**src/rtl/mc_ctrl_pkg.sv**
```systemverilog
// Shared definitions for the multicycle MIPS controller: state codes, opcodes,
// datapath mux encodings and the decoded control word layout.
package mc_ctrl_pkg;

    typedef enum logic [3:0] {
        S_FETCH  = 4'd0,
        S_DECODE = 4'd1,
        S_MEMADR = 4'd2,
        S_MEMRD  = 4'd3,
        S_MEMWB  = 4'd4,
        S_MEMWR  = 4'd5,
        S_EXEC   = 4'd6,
        S_RTWB   = 4'd7,
        S_BRANCH = 4'd8,
        S_JUMP   = 4'd9,
        S_ADDIEX = 4'd10,
        S_ADDIWB = 4'd11
    } state_e;

    localparam logic [5:0] OP_RTYPE = 6'b000000;
    localparam logic [5:0] OP_LW    = 6'b100011;
    localparam logic [5:0] OP_SW    = 6'b101011;
    localparam logic [5:0] OP_BEQ   = 6'b000100;
    localparam logic [5:0] OP_J     = 6'b000010;
    localparam logic [5:0] OP_ADDI  = 6'b001000;

    localparam logic [1:0] ALUOP_ADD   = 2'b00;
    localparam logic [1:0] ALUOP_SUB   = 2'b01;
    localparam logic [1:0] ALUOP_FUNCT = 2'b10;

    localparam logic [1:0] SRCB_REGB  = 2'b00;
    localparam logic [1:0] SRCB_FOUR  = 2'b01;
    localparam logic [1:0] SRCB_IMM   = 2'b10;
    localparam logic [1:0] SRCB_IMMSH = 2'b11;

    localparam logic [1:0] PCSRC_ALU    = 2'b00;
    localparam logic [1:0] PCSRC_ALUOUT = 2'b01;
    localparam logic [1:0] PCSRC_JUMP   = 2'b10;

    // irwrite is absent: it depends only on the FETCH handshake, handled in the top.
    typedef struct packed {
        logic       pcwrite;
        logic       pcwritecond;
        logic       iord;
        logic       memread;
        logic       memwrite;
        logic       memtoreg;
        logic       regdst;
        logic       regwrite;
        logic       alusrca;
        logic [1:0] alusrcb;
        logic [1:0] aluop;
        logic [1:0] pcsource;
    } ctrl_word_t;

endpackage

```
**src/rtl/mc_ctrl_outdec.sv**
```systemverilog
// Moore output decoder: maps the controller state to its 15-bit control word.
// Unused state codes decode to an all-zero word.
module mc_ctrl_outdec
    import mc_ctrl_pkg::*;
(
    input  state_e     state_i,
    output ctrl_word_t ctrl_o
);

    always_comb begin
        ctrl_o = '0;
        case (state_i)
            S_FETCH: begin
                ctrl_o.memread = 1'b1;
                ctrl_o.alusrcb = SRCB_FOUR;
            end
            S_DECODE: ctrl_o.alusrcb = SRCB_IMMSH;
            S_MEMADR: begin
                ctrl_o.alusrca = 1'b1;
                ctrl_o.alusrcb = SRCB_IMM;
            end
            S_MEMRD: begin
                ctrl_o.memread = 1'b1;
                ctrl_o.iord    = 1'b1;
            end
            S_MEMWB: begin
                ctrl_o.memtoreg = 1'b1;
                ctrl_o.regwrite = 1'b1;
            end
            S_MEMWR: begin
                ctrl_o.memwrite = 1'b1;
                ctrl_o.iord     = 1'b1;
            end
            S_EXEC: begin
                ctrl_o.alusrca = 1'b1;
                ctrl_o.aluop   = ALUOP_FUNCT;
            end
            S_RTWB: begin
                ctrl_o.regdst   = 1'b1;
                ctrl_o.regwrite = 1'b1;
            end
            S_BRANCH: begin
                ctrl_o.alusrca     = 1'b1;
                ctrl_o.aluop       = ALUOP_SUB;
                ctrl_o.pcwritecond = 1'b1;
                ctrl_o.pcsource    = PCSRC_ALUOUT;
            end
            S_JUMP: begin
                ctrl_o.pcwrite  = 1'b1;
                ctrl_o.pcsource = PCSRC_JUMP;
            end
            S_ADDIEX: begin
                ctrl_o.alusrca = 1'b1;
                ctrl_o.alusrcb = SRCB_IMM;
            end
            S_ADDIWB: ctrl_o.regwrite = 1'b1;
            default: ctrl_o = '0;
        endcase
    end

endmodule

```
**src/rtl/multicycle_ctrl.sv**
```systemverilog
// Multicycle MIPS controller: state register, opcode-driven sequencing, memory
// handshake qualification, reset gating of the control word and a retire counter.
module multicycle_ctrl
    import mc_ctrl_pkg::*;
#(
    parameter int CNT_W = 32
) (
    input  logic             clk,
    input  logic             rst_n,
    input  logic [5:0]       opcode,
    input  logic             mem_ready,
    output logic             pcwrite,
    output logic             pcwritecond,
    output logic             iord,
    output logic             memread,
    output logic             memwrite,
    output logic             irwrite,
    output logic             memtoreg,
    output logic             regdst,
    output logic             regwrite,
    output logic             alusrca,
    output logic [1:0]       alusrcb,
    output logic [1:0]       aluop,
    output logic [1:0]       pcsource,
    output logic [3:0]       state,
    output logic             illegal_op,
    output logic [CNT_W-1:0] instr_count
);

    // Handshake: a request (memread/memwrite) is held steady in FETCH, MEMRD and
    // MEMWR until mem_ready=1 in the same cycle completes it; the state advances
    // on that edge. mem_ready has no effect in any other state.
    state_e           state_q, state_d;
    logic             illegal_q, illegal_d;
    logic [CNT_W-1:0] cnt_q, cnt_d;
    logic             retire;
    ctrl_word_t       cw, cw_g;
    logic             fetch_done;

    always_comb begin
        state_d   = state_q;
        illegal_d = 1'b0;
        retire    = 1'b0;
        case (state_q)
            S_FETCH: if (mem_ready) state_d = S_DECODE;
            S_DECODE: begin
                case (opcode)
                    OP_RTYPE:     state_d = S_EXEC;
                    OP_LW, OP_SW: state_d = S_MEMADR;
                    OP_BEQ:       state_d = S_BRANCH;
                    OP_J:         state_d = S_JUMP;
                    OP_ADDI:      state_d = S_ADDIEX;
                    default: begin
                        state_d   = S_FETCH;
                        illegal_d = 1'b1;
                    end
                endcase
            end
            S_MEMADR: state_d = (opcode == OP_LW) ? S_MEMRD : S_MEMWR;
            S_MEMRD:  if (mem_ready) state_d = S_MEMWB;
            S_MEMWB: begin
                state_d = S_FETCH;
                retire  = 1'b1;
            end
            S_MEMWR: begin
                if (mem_ready) begin
                    state_d = S_FETCH;
                    retire  = 1'b1;
                end
            end
            S_EXEC:   state_d = S_RTWB;
            S_ADDIEX: state_d = S_ADDIWB;
            S_RTWB, S_BRANCH, S_JUMP, S_ADDIWB: begin
                state_d = S_FETCH;
                retire  = 1'b1;
            end
            default: state_d = S_FETCH;
        endcase
    end

    assign cnt_d = retire ? cnt_q + {{(CNT_W-1){1'b0}}, 1'b1} : cnt_q;

    always_ff @(posedge clk or negedge rst_n) begin
        if (!rst_n) begin
            state_q   <= S_FETCH;
            illegal_q <= 1'b0;
            cnt_q     <= '0;
        end else begin
            state_q   <= state_d;
            illegal_q <= illegal_d;
            cnt_q     <= cnt_d;
        end
    end

    mc_ctrl_outdec u_outdec (
        .state_i (state_q),
        .ctrl_o  (cw)
    );

    // Outputs are gated by rst_n so an asserted reset kills any write at once.
    assign cw_g       = rst_n ? cw : '0;
    assign fetch_done = rst_n && (state_q == S_FETCH) && mem_ready;

    assign pcwrite     = cw_g.pcwrite | fetch_done;
    assign irwrite     = fetch_done;
    assign pcwritecond = cw_g.pcwritecond;
    assign iord        = cw_g.iord;
    assign memread     = cw_g.memread;
    assign memwrite    = cw_g.memwrite;
    assign memtoreg    = cw_g.memtoreg;
    assign regdst      = cw_g.regdst;
    assign regwrite    = cw_g.regwrite;
    assign alusrca     = cw_g.alusrca;
    assign alusrcb     = cw_g.alusrcb;
    assign aluop       = cw_g.aluop;
    assign pcsource    = cw_g.pcsource;
    assign state       = state_q;
    assign illegal_op  = illegal_q & rst_n;
    assign instr_count = cnt_q;

endmodule

```
**config.mk**
```make
export PLATFORM = asap7
export DESIGN_NAME = multicycle_ctrl
export DESIGN_NICKNAME = d
export VERILOG_FILES = /design/src/rtl/mc_ctrl_pkg.sv /design/src/rtl/mc_ctrl_outdec.sv /design/src/rtl/multicycle_ctrl.sv
export SDC_FILE = /design/constraint.sdc
export NUM_CORES = 1
export LEC_CHECK = 0
export ABC_AREA = 1
export BUFFER_PORTS_ARGS = -buffer_cell BUFx2_ASAP7_75t_R
export CORE_MARGIN = 1.2
export CORE_UTILIZATION = 52
export CORNER = TC
export DETAILED_ROUTE_END_ITERATION = 8
export PLACE_DENSITY_LB_ADDON = 0.3
export RECOVER_POWER = 25
export REMOVE_ABC_BUFFERS = 1
export SETUP_SLACK_MARGIN = 20.0
export SYNTH_ARGS = -nofsm -noshare
export SYNTH_HDL_FRONTEND = slang
export SYNTH_SLANG_ARGS = --single-unit
```
**constraint.sdc**
```tcl
# times in ps, capacitances in fF
create_clock -name clk -period 255 [get_ports clk]
set_input_delay 76.5 -clock clk [delete_from_list [all_inputs] [get_ports clk]]
set_output_delay 76.5 -clock clk [all_outputs]
set_load 2 [all_outputs]
```
==> summary.txt, run 1 <==
Outcome
  – Outcome: finished with violations
  – Failing checks: setup timing

Floorplanning
  – Initial core utilization: 53.9%
  – Core Region: 80.8 sq um
  – IO Pins: 62
  – Die height: 11.6 um
  – Die X: 11.6 um
  – FP Rows: 33
  – Die ar.: 133 sq um

Global routing
  – Vias in the first global route: 3753
  – First-pass GRT wire length: 1810 um
  – Largest net degree at the start of global routing: 22
  – All-Layer GR Usage: 10.4%
  – Grt total ovfl: 0

Clock tree
  – Worst-Skew Late Latency: 55 ps
  – CTS tree: done
  – CTS sink count: 37
  – Worst-path clk slew: 39 ps
  – Clk root buf: BUFx2
  – CTS buffer count: 5
  – Max Root-Sink Buffers: 2
  – H-tree Lvls: 2

Drt
  – First DRT Iteration DRCs: 47
  – Residual DRC: 0
  – Final ANT Viol Nets: 0
  – Vias/cell: 6.12
  – Routed len/inst: 2.03 um
  – DR vias: 3997
  – Total Wirelength: 1330 um
  – First-pass DRT Iterations: 4

Hold path
  – Worst hold-check path type: in2async

Setup path
  – Buffers & Inverters on Critical Path: 1
  – CP required: 179 ps
  – Critical path's top delay family: flip-flops
  – Worst path cell trace: XOR2x2 > NOR2x1 > AO21x1 > AND2x2 > BUFx6f
  – CP max stage cell: DFFASRHQNx1
  – WS Path Type: reg2out
  – Startpoint types: flip-flop
  – Flop-to-flop setup slack: -75 ps
  – Slowest stage delay, CP: 91 ps
  – CP arrival: 275 ps
  – Crit. End Element: output pin
  – Critical Path Fanout Max: 4

STA
  – Unrepaired setup endpoints after global routing: true
  – Period utilization: 138%
  – Fin crit period: 352 ps
  – F_max: 2.84 GHz
  – Final worst slack: -96.9 ps
  – Clk_skew: 4.92 ps
  – Worst-Margin Slew: 86.0 ps
  – # setup viols final: 65
  – Rel. slew slack: 73.1%
  – Max-slew violation count: 0
  – Fin. Hold Viols: 0

Logic synthesis
  – Top-area cell type share of the netlist area: 32.2%
  – Count leader, synth: NOR2x1
  – Synth area leaders: DFFASRHQNx1, NOR2x1, NAND2x1
  – Yosys warns: 1
  – Register area share after synthesis: 32.2%
  – Yosys cell types: 28
  – Syn Inst Count: 348
  – Commonest cells post-synth: NOR2x1, NAND2x1, INVx1
  – Post-synth ARST share: 100%
  – Post-synth top area cell: DFFASRHQNx1
  – Post-synthesis register bit count: 37
  – Post-Syn Area: 43.6 sq um
  – Syn avg cell area: 0.125 sq um
  – Ys flop type: DFFASRHQNx1

Cells and area
  – Non-Filler Instances: 653
  – Fin nets: 595
  – Design Area, Final: 70.3 sq um
  – Area delta synth->final: 61.4%
  – ANT cells: 0
  – FF+latch area: 14.0 sq um
  – Area occupied by multi-input gates: 27.3 sq um
  – Fillers: 279
  – Share of cells above drive strength 1: 51.8%

Placed design
  – I/O Buffers: 61
  – HPWL Detailed: 747 um
  – Place WS: -27.4 ps
  – Placed cell areas: 55.0 sq um
  – DP Cell Count: 552
  – Routability cong.: 0.583

Power and ir drop
  – Final Power: 881 uW
  – Power per cell area: 12500 nW/um^2
  – Peak VDD IR: 5.02 mV
  – Static Leakage: 0.0770 uW

Run
  – Max-cap viol count: 0
-- final timing paths --
kind / startpoint / end / cells after the start
worst min register to register: instr_count[31] / instr_count[31] / 3
max in group asynchronous: rst_n / instr_count[0] / 3
worst max-delay path: state[1] / regwrite / 5
worst min-delay path: rst_n / illegal_q / 1
min in group clk: opcode[2] / illegal_q / 3
worst max register to register: state[1] / instr_count[27] / 12
-- where the power goes --
group	total [uW]	internal (uW)	switching, uW
Sequential	201	176	25.6
Combinational	578	307	270
Clock	102	36.7	65.0
-- cells in the final DEF (no fill, tap or decap), drive strengths merged, types with 2 or more instances in the layout --
| cell type | count |
|---|---|
| BUF | 207 |
| NOR2 | 72 |
| NAND2 | 64 |
| INV | 64 |
| DFFASRHQN | 37 |
| TIEHI | 37 |
| XOR2 | 26 |
| AND3 | 13 |
| AND2 | 13 |
| OAI21 | 12 |
| AO21 | 12 |
| NAND3 | 10 |
| NOR3 | 7 |
| AOI21 | 4 |
| AND4 | 3 |
| OA21 | 3 |
| OR3 | 2 |
-- sequential cells by signal, summed over array words and instances (netlist names) --
register / cells
illegal_q: 1
instr_count: 32
state: 4
-- per-stage QoR --
stage	TNS, ps	hold slack (ps)	util (%)
floorplan	-1300	55.3	-
global placement	-600	67.5	68.1
global route	-3690	1.82	87.0
finish	-3304	3.13	87.0
CTS	-2297	5.81	83.3
detailed placement	-727	68.9	68.1
-- layout make-up --
type	instances	share of cell area (%)
well taps	66	2.74
clock buffers	6	0.767
repair buffers	201	30.2
multi-input cells	242	38.8
flip-flops and latches	37	19.9
tie cells	37	2.30
clock inverters	2	0.228
inverters	62	4.98
-- cell families (layout without fill, tap and decap cells) --
group	after synthesis	after routing	synth area share [%]
simple gates	184	185	41.1
flops	37	37	32.2
compound gates	31	31	7.50
buf+inv	69	271	9.10
xor+xnor	26	26	9.97
other cells	1	37	0.100
-- metal layers --
layer / up-vias / global-route usage, % / routed length (um)
M1: 1456 / - / -
M7: - / 0 / 3
M5: 2 / 2.44 / 56
M6: 2 / 0 / 1
M2: 2167 / 19.8 / 394
M4: 77 / 2.72 / 124
M3: 293 / 24.8 / 746
-- what timing repair did --
item                       in CTS  in global routing
hold buffers                    0                  0
setup endpoints to repair      88                 88
cloned                          2                  0
gates resized for setup       149                 25
pin swaps                      30                 27
setup buffers                  71                 21
No activity file was read; power rests on OpenSTA's default activity.
==> run 2: changes to the inputs <==
--- a/config.mk
+++ b/config.mk
@@ -11,10 +11,12 @@
 export CORE_UTILIZATION = 52
 export CORNER = TC
 export DETAILED_ROUTE_END_ITERATION = 8
+export MAX_ROUTING_LAYER = M5
 export PLACE_DENSITY_LB_ADDON = 0.3
 export RECOVER_POWER = 25
 export REMOVE_ABC_BUFFERS = 1
 export SETUP_SLACK_MARGIN = 20.0
+export SLEW_MARGIN = 20
 export SYNTH_ARGS = -nofsm -noshare
 export SYNTH_HDL_FRONTEND = slang
 export SYNTH_SLANG_ARGS = --single-unit
==> run 2 against run 1 <==
Compared with the run above: the flow still finishes with violations (setup timing); clock skew rose by 0.54 ps; critical path depth rose by 1; clock power barely moved; critical path type unchanged; critical endpoint is now alusrcb[1]; largest cell class unchanged.
==> summary.txt, run 2 (synthesis gave the netlist of run 1 again) <==
Global routing
  – Vias in the first global route: 3695
  – Largest net degree at the start of global routing: 22
  – All-Layer GR Usage: 13.0%
  – First-pass GRT wire length: 1760 um
  – Grt total ovfl: 0

Power and ir drop
  – Power per cell area: 12200 nW/um^2
  – Peak VDD IR: 3.86 mV
  – Final Power: 856 uW
  – Static Leakage: 0.0761 uW

Drt
  – First-pass DRT Iterations: 4
  – Vias/cell: 5.95
  – DR vias: 3892
  – Routed len/inst: 1.82 um
  – M4 wire length: 100 um
  – Final ANT Viol Nets: 0
  – Total Wirelength: 1190 um
  – Post-route M2 wirelength: 365 um
  – First DRT Iteration DRCs: 51
  – Residual DRC: 0
  – M3 WL post-DR: 684 um

Cells and area
  – ANT cells: 0
  – Area delta synth->final: 60.5%
  – Layout Utilization: 86.5%
  – Fin nets: 596
  – Most frequent cells in the layout: BUFx3, NOR2x1, NAND2x1, BUFx6f
  – Commonest non-fill, non-tap cell in the layout: BUFx3
  – Number of flip-flops in the largest register: 32
  – Share of cells above drive strength 1: 51.7%

STA
  – Period utilization: 135%
  – Clk_skew: 5.47 ps
  – Fin crit period: 345 ps
  – Unrepaired setup endpoints after global routing: true
  – Worst-Margin Slew: 91.9 ps
  – Fin. Hold Viols: 0
  – F_max: 2.90 GHz
  – Max-slew violation count: 0
  – Rel. slew slack: 71.3%
  – Final worst slack: -90.2 ps
  – # setup viols final: 64

Setup path
  – Worst reg-to-reg path cell count: 11
  – Worst path cell trace: INVx4 > NAND2x1 > INVx2 > AO21x1 > AND2x2 > BUFx2
  – R2r startpoint: state[1]
  – Flop-to-flop setup slack: -70 ps
  – Crit. End Element: output pin
  – CP max stage cell: DFFASRHQNx1
  – CP arrival: 269 ps
  – Slowest stage delay, CP: 84 ps
  – Levels on crit path: 6
  – WS Path Type: reg2out
  – Critical path's top delay family: flip-flops
  – Buffers & Inverters on Critical Path: 3
  – CP required: 179 ps
  – Critical Path Fanout Max: 4
  – Startpoint types: flip-flop
  – R2r endpoint: instr_count[6]

Floorplanning
  – FP Rows: 33
  – IO Pins: 62
  – Die height: 11.6 um
  – Core Region: 80.8 sq um
  – Die ar.: 133 sq um
  – Die X: 11.6 um
  – Initial core utilization: 53.9%

Run
  – Max-cap viol count: 0

Hold path
  – Worst hold-check path type: in2async

Clock tree
  – Clk root buf: BUFx2
  – Worst-path clk slew: 35 ps
  – Max Root-Sink Buffers: 2
  – Worst-Skew Late Latency: 55 ps
  – CTS buffer count: 5
  – CTS sink count: 37
  – CTS tree: done
  – H-tree Lvls: 2

Placed design
  – Routability cong.: 0.669
  – HPWL Detailed: 731 um
  – Place WS: -27.8 ps
  – I/O Buffers: 61

Outcome
  – Outcome: finished with violations
  – Failing checks: setup timing
-- run 2: worst register-to-register path, stage delays in order, from the launching register on --
cell and delay [ps]:
DFFASRHQNx1 86, INVx4 20, NOR2x2 19, NAND2x2 21, BUFx3 21, BUFx6f 17
NOR2x2 16, NOR2x2 33, BUFx3 28, BUFx6f 18, AND2x4 19, AO21x2 15
-- run 2: area by class of cell --
type	instances	area [sq um]
clock buffer	7	0.612
clock inverter	1	0.0729
fill	282	10.9
inverter	62	3.47
multi-input combinational	242	27.3
sequential	37	14.0
tap	66	1.92
tie	37	1.62
timing repair buffer	202	20.9
-- run 2: through the flow --
step	setup TNS (ps)	hold WS [ps]	cell area, sq um	instances
3_5_place_dp	-735	68.7	55.0	552
4_1_cts	-2451	8.19	65.9	624
3_3_place_gp	-599	67.5	55.0	552
5_1_grt	-3765	3.75	69.9	654
2_1_floorplan	-1300	55.3	44.1	377
6_report	-3184	6.36	69.9	654
-- run 2: timing repair --
action,in CTS,in global routing
setup endpoints to repair,88,89
hold buffers,0,0
resized for setup,141,29
gates cloned,2,0
setup buffers,62,30
hold endpoints to repair,0,0
pin swaps,28,24
-- run 2: where the power goes --
group          switching, uW  internal [uW]  leakage, uW
clock network           60.2           38.5     0.000725
registers               29.7            176      0.00640
logic                    254            298       0.0690
-- run 2: how the worst max path moves through the flow --
stage	startpoint	to	slack (ps)
2_1_floorplan	state[2]	instr_count[19]	-73
3_3_place_gp	state[1]	alusrcb[1]	-23
3_5_place_dp	state[0]	instr_count[22]	-28
4_1_cts	state[0]	regwrite	-86
5_1_grt	state[1]	alusrcb[1]	-99
6_report	state[1]	alusrcb[1]	-90
-- run 2: layer usage --
metal / share of wire, % / global-route usage, % / up-vias
M2: 31 / 20.1 / 2100
M3: 57 / 23.1 / 276
M6: 0 / - / 0
M1: - / - / 1466
M5: 3.5 / 2.75 / 0
M4: 8.4 / 1.89 / 50
M7: 0 / - / -
==> run 3: changes to the inputs <==
--- a/config.mk
+++ b/config.mk
@@ -8,10 +8,9 @@
 export ABC_AREA = 1
 export BUFFER_PORTS_ARGS = -buffer_cell BUFx2_ASAP7_75t_R
 export CORE_MARGIN = 1.2
-export CORE_UTILIZATION = 52
+export CORE_UTILIZATION = 55
 export CORNER = TC
 export DETAILED_ROUTE_END_ITERATION = 8
-export MAX_ROUTING_LAYER = M5
 export PLACE_DENSITY_LB_ADDON = 0.3
 export RECOVER_POWER = 25
 export REMOVE_ABC_BUFFERS = 1
==> constraint.sdc (replaced) <==
# times in ps, capacitances in fF
create_clock -name clk -period 420 [get_ports clk]
set_input_delay 126 -clock clk [delete_from_list [all_inputs] [get_ports clk]]
set_output_delay 126 -clock clk [all_outputs]
set_load 2 [all_outputs]
==> run 3 against run 2 <==
Compared with the run above: the run now ends clean; critical path depth fell by 1; worst setup slack improved by 120 ps; cell area shrank 25%; sequential share of layout area grew 6.8 points; largest power group unchanged.
==> summary.txt, run 3 (synthesis gave the netlist of run 1 again) <==
Outcome
  – Outcome: finished clean

STA
  – Unrepaired setup endpoints after global routing: false
  – Final setup TNS: 0 ps
  – Fin crit period: 391 ps
  – Fin. Hold Viols: 0
  – Max-slew violation count: 0
  – Worst-Margin Slew: 154 ps
  – # setup viols final: 0
  – Period utilization: 93.1%
  – Rel. slew slack: 52.0%
  – F_max: 2.56 GHz
  – Clk_skew: 4.87 ps

Hold path
  – Worst hold-check path type: reg2reg
  – Worst hold start: instr_count[1]
  – Min-Delay Path Depth: 1
  – Hold path endpoint: instr_count[1]

Clock tree
  – Cts hold-fix bufs: 0
  – CTS sink count: 37
  – CTS buffer count: 5
  – Clk root buf: BUFx2
  – CTS tree: done
  – Max Root-Sink Buffers: 2
  – Worst-Skew Late Latency: 52 ps
  – H-tree Lvls: 2
  – Worst-path clk slew: 34 ps

Setup path
  – CP arrival: 265 ps
  – Worst reg-to-reg path cell count: 9
  – Flop-to-flop setup slack: 72 ps
  – R2r startpoint: state[3]
  – Crit. End Element: output pin
  – Startpoint types: flip-flop
  – CP required: 294 ps
  – R2r endpoint: instr_count[22]
  – WS Path Type: reg2out
  – Critical Path Fanout Max: 5

Power and ir drop
  – Internal power consumption: 204 uW
  – Peak VDD IR: 2.31 mV
  – Switching Share: 44.5%
  – Comb pwr share: 50.6%
  – Clock power frac: 14.2%
  – Sw Pwr: 163 uW
  – Static Leakage: 0.0396 uW
  – Sequential share of power: 35.2%
  – Power per cell area: 7040 nW/um^2

Drt
  – Post-route M2 wirelength: 269 um
  – Total Wirelength: 804 um
  – Vias/cell: 5.74
  – First-pass DRT Iterations: 2
  – Routed len/inst: 1.54 um
  – Final ANT Viol Nets: 0
  – M4 wire length: 78 um
  – Residual DRC: 0
  – First DRT Iteration DRCs: 44
  – DR vias: 2991
  – M3 WL post-DR: 421 um
  – Top routing layer in use: M5

Floorplanning
  – Initial core utilization: 56.9%
  – Die height: 11.3 um
  – Core Region: 76.5 sq um
  – FP Rows: 32
  – Die ar.: 128 sq um
  – Die X: 11.3 um
  – IO Pins: 62

Placed design
  – HPWL Detailed: 660 um
  – Routability cong.: 0.569
  – Placed cell areas: 50.7 sq um
  – I/O Buffers: 61

Cells and area
  – ANT cells: 0
  – Number of flip-flops in the largest register: 32
  – Share of cells above drive strength 1: 28.7%
  – Design Area, Final: 52.1 sq um
  – Fin nets: 465
  – Fillers: 433
  – Commonest non-fill, non-tap cell in the layout: BUFx2
  – Most frequent cells in the layout: BUFx2, NOR2x1, NAND2x1, INVx1
  – Area delta synth->final: 19.7%
  – FF+latch area: 14.0 sq um
  – Area occupied by multi-input gates: 25.6 sq um

Global routing
  – Grt total ovfl: 0
  – Vias in the first global route: 2962
  – All-Layer GR Usage: 7.97%
  – Largest net degree at the start of global routing: 33
  – First-pass GRT wire length: 1310 um

Run
  – Max-cap viol count: 0
[run 3: critical path, cell delays in order (launching register included)]
cell and delay [ps]:
DFFASRHQNx1 86, AND2x2 39, AND2x4 25, AO21x1 22, AND2x2 19, BUFx2 21
[run 3: metrics by stage]
step	utilization (%)	hold WS (ps)	worst slack, ps	std cells	power (uW)
5_1_grt	68.1	65.2	20.8	521	381
3_3_place_gp	66.2	62.9	40.9	504	304
3_5_place_dp	66.2	63.6	38.7	504	306
4_1_cts	67.7	62.0	22.4	518	365
6_report	68.1	61.5	29.1	521	367
2_1_floorplan	-	60.6	91.7	377	263
[run 3: how the worst max path moves through the flow]
stage	startpoint	endpoint	slack (ps)	cells after the start
CTS	state[1]	alusrcb[1]	22	6
detailed placement	rst_n	iord	39	5
global route	state[3]	alusrcb[1]	21	5
global placement	rst_n	iord	41	5
floorplan	state[2]	instr_count[19]	92	9
finish	state[3]	alusrcb[1]	29	5
[run 3: power groups by stage]
| stage | combinational, uW | clock, uW | sequential (uW) |
|---|---|---|---|
| after floorplan | 131 | 0 | 132 |
| after global placement | 169 | 0 | 135 |
| after detailed placement | 171 | 0 | 135 |
| after CTS | 183 | 53.0 | 129 |
| after global routing | 195 | 55.7 | 130 |
| final | 186 | 52.1 | 129 |
[run 3: per-layer routing]
| layer | vias up | global-route usage [%] |
|---|---|---|
| M1 | 1199 | - |
| M2 | 1589 | 16.1 |
| M3 | 160 | 17.5 |
| M4 | 43 | 2.60 |
| M5 | 0 | 2.26 |
| M6 | 0 | 0 |
| M7 | - | 0 |
[run 3: timing repair]
action / CTS / global route
setup buffers: 6 / 3
setup endpoints to repair: 3 / 3
resized for setup: 1 / 2
pin swaps: 0 / 2
[run 3: layout make-up]
cell class,instances,area share (%)
multi-input cells,241,49.2
flip-flops and latches,37,26.9
repair buffers,72,10.5
inverters,62,5.65
well taps,64,3.58
tie cells,37,3.10
clock buffers,8,1.12
